`src/rtl/bcd_chain_counter.sv`:
```
// bcd_chain_counter: cascaded up/down counter where each digit has its own modulus.
// Loads are clamped per digit, and the terminal step either wraps or saturates.
module bcd_chain_counter #(
    parameter int                  DIGITS = 4,
    parameter logic [4*DIGITS-1:0] MODULI = 16'h6AAA,
    parameter bit                  WRAP   = 1'b1
) (
    input  logic                  clock,
    input  logic                  reset,
    input  logic                  enable,
    input  logic                  up_down,
    input  logic                  clear,
    input  logic                  load,
    input  logic [4*DIGITS-1:0]   load_value,
    output logic [4*DIGITS-1:0]   digits,
    output logic                  carry_out,
    output logic                  overflow,
    output logic                  load_error,
    output logic                  at_max,
    output logic                  at_zero
);
    logic [4*DIGITS-1:0] digits_d, digits_q;
    logic                carry_d, carry_q;
    logic                ovf_d, ovf_q;
    logic                lerr_d, lerr_q;
    logic                ripple, terminal;
    logic [3:0]          fld, lim;

    always_comb begin
        at_max  = 1'b1;
        at_zero = 1'b1;
        for (int i = 0; i < DIGITS; i++) begin
            at_max  &= digits_q[4*i +: 4] == MODULI[4*i +: 4] - 4'd1;
            at_zero &= digits_q[4*i +: 4] == 4'd0;
        end
    end

    // The ripple enable walks up the chain in one cycle; a digit steps only
    // while every digit below it sits at its rollover value.
    always_comb begin
        digits_d = digits_q;
        carry_d  = 1'b0;
        ovf_d    = ovf_q;
        lerr_d   = 1'b0;
        ripple   = 1'b1;
        fld      = '0;
        lim      = '0;
        terminal = up_down ? at_max : at_zero;
        if (clear) begin
            digits_d = '0;
            ovf_d    = 1'b0;
        end else if (load) begin
            for (int i = 0; i < DIGITS; i++) begin
                fld = load_value[4*i +: 4];
                lim = MODULI[4*i +: 4] - 4'd1;
                digits_d[4*i +: 4] = fld > lim ? lim : fld;
                lerr_d |= fld > lim;
            end
        end else if (enable) begin
            ovf_d   = ovf_q | terminal;
            carry_d = WRAP && terminal;
            if (WRAP || !terminal) begin
                for (int i = 0; i < DIGITS; i++) begin
                    fld = digits_q[4*i +: 4];
                    lim = MODULI[4*i +: 4] - 4'd1;
                    if (ripple)
                        digits_d[4*i +: 4] = up_down ? (fld == lim ? 4'd0 : fld + 4'd1)
                                                     : (fld == 4'd0 ? lim : fld - 4'd1);
                    ripple &= up_down ? fld == lim : fld == 4'd0;
                end
            end
        end
    end

    always_ff @(posedge clock) begin
        if (reset) begin
            digits_q <= '0;
            carry_q  <= 1'b0;
            ovf_q    <= 1'b0;
            lerr_q   <= 1'b0;
        end else begin
            digits_q <= digits_d;
            carry_q  <= carry_d;
            ovf_q    <= ovf_d;
            lerr_q   <= lerr_d;
        end
    end

    assign digits     = digits_q;
    assign carry_out  = carry_q;
    assign overflow   = ovf_q;
    assign load_error = lerr_q;
endmodule
```
`config.mk`:
```
export PLATFORM = asap7
export DESIGN_NAME = bcd_chain_counter
export DESIGN_NICKNAME = d
export VERILOG_FILES = /design/src/rtl/bcd_chain_counter.sv
export SDC_FILE = /design/constraint.sdc
export NUM_CORES = 1
export LEC_CHECK = 0
export ABC_CLOCK_PERIOD_IN_PS = 250
export BUFFER_PORTS_ARGS = -buffer_cell BUFx2_ASAP7_75t_R
export CELL_PAD_IN_SITES_DETAIL_PLACEMENT = 2
export CELL_PAD_IN_SITES_GLOBAL_PLACEMENT = 2
export CORE_MARGIN = 2.5
export CORE_UTILIZATION = 34
export CORNER = BC
export DETAILED_ROUTE_END_ITERATION = 10
export PLACE_DENSITY_LB_ADDON = 0.12
export SYNTH_ARGS = -nofsm -noshare
export SYNTH_HDL_FRONTEND = slang
export SYNTH_SLANG_ARGS = --single-unit
```
`constraint.sdc`:
```
# times in ps, capacitances in fF
create_clock -name clock -period 250 [get_ports clock]
set_clock_uncertainty 10 [all_clocks]
set_input_delay 37.5 -clock clock [delete_from_list [all_inputs] [get_ports clock]]
set_output_delay 37.5 -clock clock [all_outputs]
set_load 0.5 [all_outputs]
```
`asap7_excerpts/config.mk`:
```
# Excerpt of asap7/config.mk
# The design's config.mk overrides what is set with ?=.
export DONT_USE_CELLS          = *x1p*_ASAP7* *xp*_ASAP7*
export DONT_USE_CELLS          += SDF* ICG*
export MIN_ROUTING_LAYER       ?= M2
export MIN_CLK_ROUTING_LAYER   ?= M4
export MAX_ROUTING_LAYER       ?= M7
```
`asap7_excerpts/tech.lef`:
```
# Excerpt of asap7/lef/asap7_tech_1x_201209.lef
LAYER M2
  TYPE ROUTING ;
  DIRECTION HORIZONTAL ;
  WIDTH 0.018 ;
  PITCH 0.045 0.036 ;
END M2
LAYER M3
  TYPE ROUTING ;
  DIRECTION VERTICAL ;
  PITCH 0.036 ;
  WIDTH 0.018 ;
END M3
LAYER M4
  TYPE ROUTING ;
  DIRECTION HORIZONTAL ;
  PITCH 0.048 ;
  WIDTH 0.024 ;
END M4
LAYER M5
  TYPE ROUTING ;
  DIRECTION VERTICAL ;
  PITCH 0.048 ;
  WIDTH 0.024 ;
END M5
LAYER M6
  TYPE ROUTING ;
  DIRECTION HORIZONTAL ;
  PITCH 0.064 ;
  WIDTH 0.032 ;
END M6
LAYER M7
  TYPE ROUTING ;
  DIRECTION VERTICAL ;
  PITCH 0.064 ;
  WIDTH 0.032 ;
  TYPE ROUTING ;
  DIRECTION VERTICAL ;
END M7
# Excerpt of asap7/lef/asap7sc7p5t_28_R_1x_220121a.lef
SITE asap7sc7p5t
  CLASS CORE ;
  SIZE 0.054 BY 0.270 ;
END asap7sc7p5t
```
`asap7_excerpts/setRC.tcl`:
```
# Excerpt of asap7/setRC.tcl
# Resistance in kohm and capacitance in fF, per um of wire. Final timing uses extracted values instead.
set_layer_rc -layer M2 -resistance 4.62311E-02 -capacitance 1.84542E-01
set_layer_rc -layer M3 -resistance 3.63251E-02 -capacitance 1.53955E-01
set_layer_rc -layer M4 -resistance 2.03083E-02 -capacitance 1.89434E-01
set_layer_rc -layer M5 -resistance 1.93005E-02 -capacitance 1.71593E-01
set_layer_rc -layer M6 -resistance 1.18619E-02 -capacitance 1.76146E-01
set_layer_rc -layer M7 -resistance 1.25311E-02 -capacitance 1.47030E-01
set_wire_rc -signal -resistance 3.23151E-02 -capacitance 1.73323E-01
set_wire_rc -clock -resistance 5.13971E-02 -capacitance 1.44549E-01
```
`asap7_excerpts/cells.lib`:
```
/* Excerpt of the cell library that the flow read, with its values unchanged. It holds, for a
   selection of cell families, the type with the most instances after synthesis. Some cells of the
   worst setup path after synthesis are included. Some of that path's arcs have their delay table,
   in full. Further tables are examples, with their first few index points only. Units and nominal
   conditions, the same in each file, are given once. Everything else is left out. */
/* asap7/lib/NLDM/asap7sc7p5t_AO_RVT_FF_nldm_211120.lib.gz */
library (asap7sc7p5t_AO_RVT_FF_nldm_211120) {
  delay_model : table_lookup;
  capacitive_load_unit (1,ff);
  leakage_power_unit : "1pW";
  time_unit : "1ps";
  voltage_unit : "1V";
  input_threshold_pct_fall : 50;
  input_threshold_pct_rise : 50;
  nom_temperature : 0;
  nom_voltage : 0.77;
  output_threshold_pct_fall : 50;
  output_threshold_pct_rise : 50;
  slew_lower_threshold_pct_fall : 10;
  slew_lower_threshold_pct_rise : 10;
  slew_upper_threshold_pct_fall : 90;
  slew_upper_threshold_pct_rise : 90;
  operating_conditions (PVT_0P77V_0C) {
    process : 1;
    temperature : 0;
    voltage : 0.77;
  }
  cell (AO21x1_ASAP7_75t_R) {
    area : 0.08748;
    leakage_power () {
      value : 82.0151;
    }
    pin (Y) {
      direction : output;
      function : "(A1 * A2) + (B)";
      max_capacitance : 46.08;
    }
    pin (A1) {
      direction : input;
      capacitance : 0.620008;
    }
    pin (A2) {
      direction : input;
      capacitance : 0.634173;
    }
    pin (B) {
      direction : input;
      capacitance : 0.634463;
    }
  }
}
/* asap7/lib/NLDM/asap7sc7p5t_INVBUF_RVT_FF_nldm_220122.lib.gz */
library (asap7sc7p5t_INVBUF_RVT_FF_nldm_211120) {
  lu_table_template (delay_template_7x7_x1) {
    variable_1 : input_net_transition;
    variable_2 : total_output_net_capacitance;
  }
  cell (INVx1_ASAP7_75t_R) {
    area : 0.04374;
    leakage_power () {
      value : 32.6162;
    }
    pin (Y) {
      direction : output;
      function : "!A";
      max_capacitance : 46.08;
    }
    pin (A) {
      direction : input;
      capacitance : 0.683716;
    }
  }
  cell (INVx2_ASAP7_75t_R) {
    area : 0.05832;
    pin (Y) {
      direction : output;
      function : "!A";
      max_capacitance : 92.16;
      timing () {
        related_pin : "A";
        timing_sense : negative_unate;
        timing_type : combinational;
        cell_fall (delay_template_7x7_x1) {
          index_1 ("5, 10, 20, 40, 80, 160, 320");
          index_2 ("1.44, 2.88, 5.76, 11.52, 23.04, 46.08, 92.16");
          values ( \
            "4.47426, 6.20442, 9.5891, 16.3103, 29.6125, 56.3383, 109.688", \
            "5.5889, 7.70026, 11.1566, 17.8942, 31.1912, 57.9566, 111.218", \
            "7.02784, 9.84565, 14.151, 21.0103, 34.3626, 60.9401, 114.352", \
            "8.81972, 12.6278, 18.3764, 26.9845, 40.8532, 67.3162, 120.692", \
            "10.8972, 15.9492, 23.5895, 35.3561, 52.8341, 80.2448, 133.61", \
            "13.0908, 19.7824, 30.0078, 45.5245, 69.041, 104.484, 160.105", \
            "14.6247, 23.7224, 37.5652, 58.4144, 90.0868, 136.842, 207.862" \
          );
        }
      }
    }
    pin (A) {
      direction : input;
      capacitance : 1.32045;
    }
  }
}
/* asap7/lib/NLDM/asap7sc7p5t_OA_RVT_FF_nldm_211120.lib.gz */
library (asap7sc7p5t_OA_RVT_FF_nldm_211120) {
  cell (OA211x2_ASAP7_75t_R) {
    area : 0.11664;
    leakage_power () {
      value : 109.87;
    }
    pin (Y) {
      direction : output;
      function : "(A1 * B * C) + (A2 * B * C)";
      max_capacitance : 92.16;
    }
    pin (A1) {
      direction : input;
      capacitance : 0.541166;
    }
    pin (A2) {
      direction : input;
      capacitance : 0.570419;
    }
    pin (B) {
      direction : input;
      capacitance : 0.437017;
    }
    pin (C) {
      direction : input;
      capacitance : 0.447261;
    }
  }
}
/* asap7/lib/NLDM/asap7sc7p5t_SIMPLE_RVT_FF_nldm_211120.lib.gz */
library (asap7sc7p5t_SIMPLE_RVT_FF_nldm_250407) {
  lu_table_template (delay_template_7x7) {
    variable_1 : input_net_transition;
    variable_2 : total_output_net_capacitance;
  }
  power_lut_template (power_template_7x7) {
    variable_1 : input_transition_time;
    variable_2 : total_output_net_capacitance;
  }
  cell (OR3x1_ASAP7_75t_R) {
    area : 0.08748;
    cell_leakage_power : 72.8067;
    leakage_power () {
      value : 72.8067;
    }
    pin (Y) {
      direction : output;
      function : "(A) + (B) + (C)";
      max_capacitance : 46.08;
      internal_power () {
        related_pin : "C";
        rise_power (power_template_7x7) {
          index_1 ("5, 10, 20");
          index_2 ("0.72, 1.44");
          values ( \
            "0.327337, 0.338049", \
            "0.319188, 0.327706", \
            "0.311544, 0.319161" \
          );
        }
      }
    }
    pin (A) {
      direction : input;
      capacitance : 0.653695;
    }
    pin (B) {
      direction : input;
      capacitance : 0.613187;
    }
    pin (C) {
      direction : input;
      capacitance : 0.646268;
    }
  }
  cell (OR4x1_ASAP7_75t_R) {
    area : 0.10206;
    pin (Y) {
      direction : output;
      function : "(A) + (B) + (C) + (D)";
      max_capacitance : 46.08;
      timing () {
        related_pin : "C";
        timing_sense : positive_unate;
        timing_type : combinational;
        cell_fall (delay_template_7x7) {
          index_1 ("5, 10, 20, 40, 80, 160, 320");
          index_2 ("0.72, 1.44, 2.88, 5.76, 11.52, 23.04, 46.08");
          values ( \
            "25.011, 27.8934, 32.5978, 40.5182, 54.6336, 81.568, 134.871", \
            "25.9044, 28.7735, 33.4832, 41.4054, 55.5268, 82.4623, 135.765", \
            "27.6714, 30.5369, 35.2469, 43.1719, 57.2928, 84.2386, 137.544", \
            "30.6466, 33.6204, 38.3894, 46.3987, 60.5524, 87.5018, 140.802", \
            "35.292, 38.3431, 43.2666, 51.441, 65.8672, 92.9728, 146.29", \
            "43.4682, 46.7068, 51.8352, 60.2463, 74.8031, 102.075, 155.58", \
            "58.0273, 61.5575, 67.1063, 75.9418, 90.8791, 118.162, 171.656" \
          );
        }
      }
    }
    pin (A) {
      direction : input;
      capacitance : 0.65693;
    }
    pin (B) {
      direction : input;
      capacitance : 0.613645;
    }
    pin (C) {
      direction : input;
      capacitance : 0.612334;
    }
    pin (D) {
      direction : input;
      capacitance : 0.630443;
    }
  }
}
/* asap7/lib/NLDM/asap7sc7p5t_SEQ_RVT_FF_nldm_220123.lib */
library (asap7sc7p5t_SEQ_RVT_FF_nldm_220123) {
  power_lut_template (passive_power_template_7x1) {
    variable_1 : input_transition_time;
  }
  cell (DFFHQNx1_ASAP7_75t_R) {
    area : 0.2916;
    leakage_power () {
      value : 150.698;
    }
    pin (QN) {
      direction : output;
      function : "IQN";
      max_capacitance : 46.08;
    }
    pin (CLK) {
      direction : input;
      capacitance : 0.52201;
      internal_power () {
        when : "(!D * !QN)";
        fall_power (passive_power_template_7x1) {
          index_1 ("5, 10");
          values ( \
            "0.729938, 0.724046" \
          );
        }
      }
    }
    pin (D) {
      direction : input;
      capacitance : 0.62135;
    }
    ff (IQN,IQNN) {
      clocked_on : "CLK";
      next_state : "!D";
    }
  }
}
```
**The excerpt's cells in the synthesized netlist**

Cells by type:

| cell type | count | area of all instances (µm²) |
|---|---|---|
| OR3x1 | 20 | 1.750 |
| DFFHQNx1 | 19 | 5.540 |
| AO21x1 | 18 | 1.575 |
| INVx1 | 17 | 0.744 |
| OA211x2 | 15 | 1.750 |
| OR4x1 | 8 | 0.816 |
| INVx2 | 8 | 0.467 |
| other types (28) | 124 | 12.962 |
| total | 229 | 25.602 |

**Slew, load and delay along the worst setup path after synthesis**

OpenSTA, ideal clock, no wires.

- Kind: register -> register
- Launch clock arrival: 0.0 ps

Arc by arc:

| cell type | arc | edges | input slew (ps) | load (fF) | arc delay (ps) |
|---|---|---|---|---|---|
| DFFHQNx1 | CLK -> QN | rise -> rise | 0.0 | 4.93 | 47.5 |
| INVx2 | A -> Y | rise -> fall | 37.3 | 3.26 | 13.0 |
| OR3x1 | A -> Y | fall -> fall | 16.0 | 2.46 | 26.5 |
| AO21x2 | A1 -> Y | fall -> fall | 17.0 | 3.52 | 24.5 |
| OR4x1 | C -> Y | fall -> fall | 13.2 | 0.63 | 26.1 |
| AO21x1 | A2 -> Y | fall -> fall | 9.8 | 0.44 | 14.0 |
| OA211x2 | C -> Y | fall -> fall | 6.1 | 0.62 | 25.8 |

- Arrival: 177.4 ps
- Data required time: 229.9 ps
- Setup slack: 52.5 ps

==> results.py <==
metrics = {
    "status": {
        "status": "complete, no violations",
    },
    "floorplanning": {
        "io_pins": 43,
        "die_x_um": 13.68,
        "die_h_um": 13.68,
        "row_count": 31,
        "dieArea_um2": 187.1,
        "start_util": 0.3563,
        "core_area_um2": 71.86,
    },
    "logic_synthesis": {
        "syn_inst": 229,
        "ys_seq_area_frac": 0.2164,
        "yosys_register_bits": 19,
        "synth_flop_cell": "DFFHQNx1",
        "synth_area_per_cell_um2": 0.1118,
        "synth.distinct_cells": 35,
        "synth_area_um2": 25.60,
        "ys_warn_count": 1,
        "async_flop_share": 0,
        "synth_nets": 251,
    },
    "drt": {
        "via_per_inst": 6.880,
        "dr_wl_m4_um": 60,
        "drtIter0Drc": 39,
        "dr.pass1.iters": 3,
        "wirelength_um": 737,
        "drc": 0,
        "wire_per_inst_um": 2.268,
        "top_layer": "M5",
        "antenna_left": 0,
        "m2_length_um": 293,
        "m3_length_um": 345,
        "vias": 2236,
    },
    "layout": {
        "insertedDiodeCount": 0,
        "fillers": 500,
        "seqCellArea_um2": 5.540,
        "layout.cells.most_common": "BUFx2",
        "syn2layout_area_growth_pct": 15.55,
        "final_cell_mix": "BUFx2 (46), OR3x1 (20), DFFHQNx1 (19)",
        "final_net_count": 286,
        "drive_gt1_frac": 0.4259,
        "multi_input_area_um2": 16.80,
    },
    "global_routing": {
        "grt_first_pass_wirelength_um": 1157,
        "grt_max_degree": 20,
        "overflow": 0,
        "grt_pass1_vias": 2237,
        "grt_usage": 0.04759,
    },
    "sta": {
        "worst_slew_pin_slew_ps": 92.64,
        "fin_ws_ps": 7.419,
        "setup_tns_ps": 0,
        "drv_slew": 0,
        "setup_viol": 0,
        "max_freq_mhz": 4122,
        "relSlewSlack": 0.7105,
        "period_needed_ps": 242.6,
        "period_share": 0.9703,
        "rsz0062_at_grt": "no",
        "finalHoldViolations": 0,
        "whs_ps": 13.48,
    },
    "clock_tree": {
        "cts_hold_buffers": 0,
        "cts.path.max_buffers": 2,
        "clk_latency_ps": 35,
        "cts_tree": "built",
        "postCtsSetupBuffers": 0,
        "clock-sinks": 19,
        "cts_resized": 0,
        "numCtsBuffers": 3,
        "cts_root_buf": "BUFx2",
        "clkTransAtPathRegs_ps": 26,
        "htreeDepth": 1,
    },
    "setup_path": {
        "critPathRequiredTime_ps": 203,
        "critPathLaunchType": "flip-flop",
        "critPathKind": "flip-flop to primary output",
        "crit_arrival_ps": 195,
        "endpoint_kind": "primary output",
        "worst-path-max-fanout": 10,
    },
    "place": {
        "dp_hpwl_um": 595.3,
        "portBuffers": 42,
        "routabilityCongestion": 0.5608,
        "dp_slack_ps": 21.50,
    },
    "pwr": {
        "cellPowerDensity_nw_per_um2": 10020,
        "leakage_nw": 19.15,
        "ir_drop_v": 0.001757,
    },
    "hold_path": {
        "hp-class": "input pin to flip-flop",
    },
    "job": {
        "max_cap_viol_count": 0,
    },
}
## kinds of logic after synthesis
group	count (synthesis)	share of synthesized area
AND/OR/NAND/NOR	87	0.3126
AO/OA/AOI/OAI	68	0.2933
buffers and inverters	47	0.1276
flip-flops	19	0.2164
XOR/XNOR	8	0.05011
## cell usage after synthesis, types with 5 or more instances
| cell | instances | area [µm²] |
|---|---|---|
| XNOR2x2 | 5 | 0.8019 |
| NAND2x1 | 14 | 1.225 |
| AO221x1 | 6 | 0.8748 |
| OA21x2 | 12 | 1.225 |
| AND3x1 | 14 | 1.225 |
| OR3x1 | 20 | 1.750 |
| AO21x1 | 18 | 1.575 |
| INVx2 | 8 | 0.4666 |
| AND4x1 | 9 | 0.9185 |
| NOR2x1 | 9 | 0.7873 |
| AND2x2 | 7 | 0.6124 |
| BUFx2 | 7 | 0.5103 |
| AO32x1 | 5 | 0.5832 |
| OA211x2 | 15 | 1.750 |
| OR4x1 | 8 | 0.8165 |
| BUFx3 | 7 | 0.6124 |
| DFFHQNx1 | 19 | 5.540 |
| INVx1 | 17 | 0.7436 |
## sequential cells by signal, indices dropped and copies added (netlist names)
| register | flops |
|---|---|
| digits | 16 |
| carry_out | 1 |
| load_error | 1 |
| overflow | 1 |
## per-layer routing
metal / vias up / global-route usage
M7: - / 0
M6: 0 / 0
M5: 0 / 0.01671
M4: 23 / 0.01704
M3: 100 / 0.09836
M2: 1222 / 0.09794
M1: 891 / -
## power by group
group	switching [W]	internal (W)	total, W
Combinational	0.0000502	0.0000572	0.000107
Clock	0.0000379	0.0000215	0.0000594
Sequential	0.0000100	0.000120	0.000130
## worst paths after layout
| kind | start | to | slack [ps] | cells past startpoint |
|---|---|---|---|---|
| setup / recovery | digits[12] | at_zero | 7 | 4 |
| hold / removal | clear | digits[15] | 13 | 3 |
| setup reg to reg | digits[4] | digits[15] | 33 | 6 |
| hold reg to reg | overflow | overflow | 27 | 1 |
## worst max-delay path, stage by stage, from the launching register on
cell      delay (ps)
DFFHQNx1          65
AND4x1            27
AND5x1            30
AND3x2            23
BUFx2             14
## per-stage QoR
| step | cells | cell area, µm² | util | power, W |
|---|---|---|---|---|
| 3_5_place_dp | 321 | 29.29 | 0.4076 | 0.0002420 |
| 2_1_floorplan | 229 | 25.60 | - | 0.0002204 |
| 6_report | 325 | 29.58 | 0.4116 | 0.0002964 |
| 4_1_cts | 325 | 29.58 | 0.4116 | 0.0002984 |
| 5_1_grt | 325 | 29.58 | 0.4116 | 0.0003067 |
| 3_3_place_gp | 321 | 29.29 | 0.4076 | 0.0002417 |
## final cells by class
cell class / count / share of cell area
Sequential cell: 19 / 0.1873
Tap cell: 62 / 0.06111
Multi-Input combinational cell: 163 / 0.5678
Timing Repair Buffer: 49 / 0.1242
Clock buffer: 4 / 0.009857
Inverter: 28 / 0.04978
Note: power is estimated with default switching activity, not from simulation.
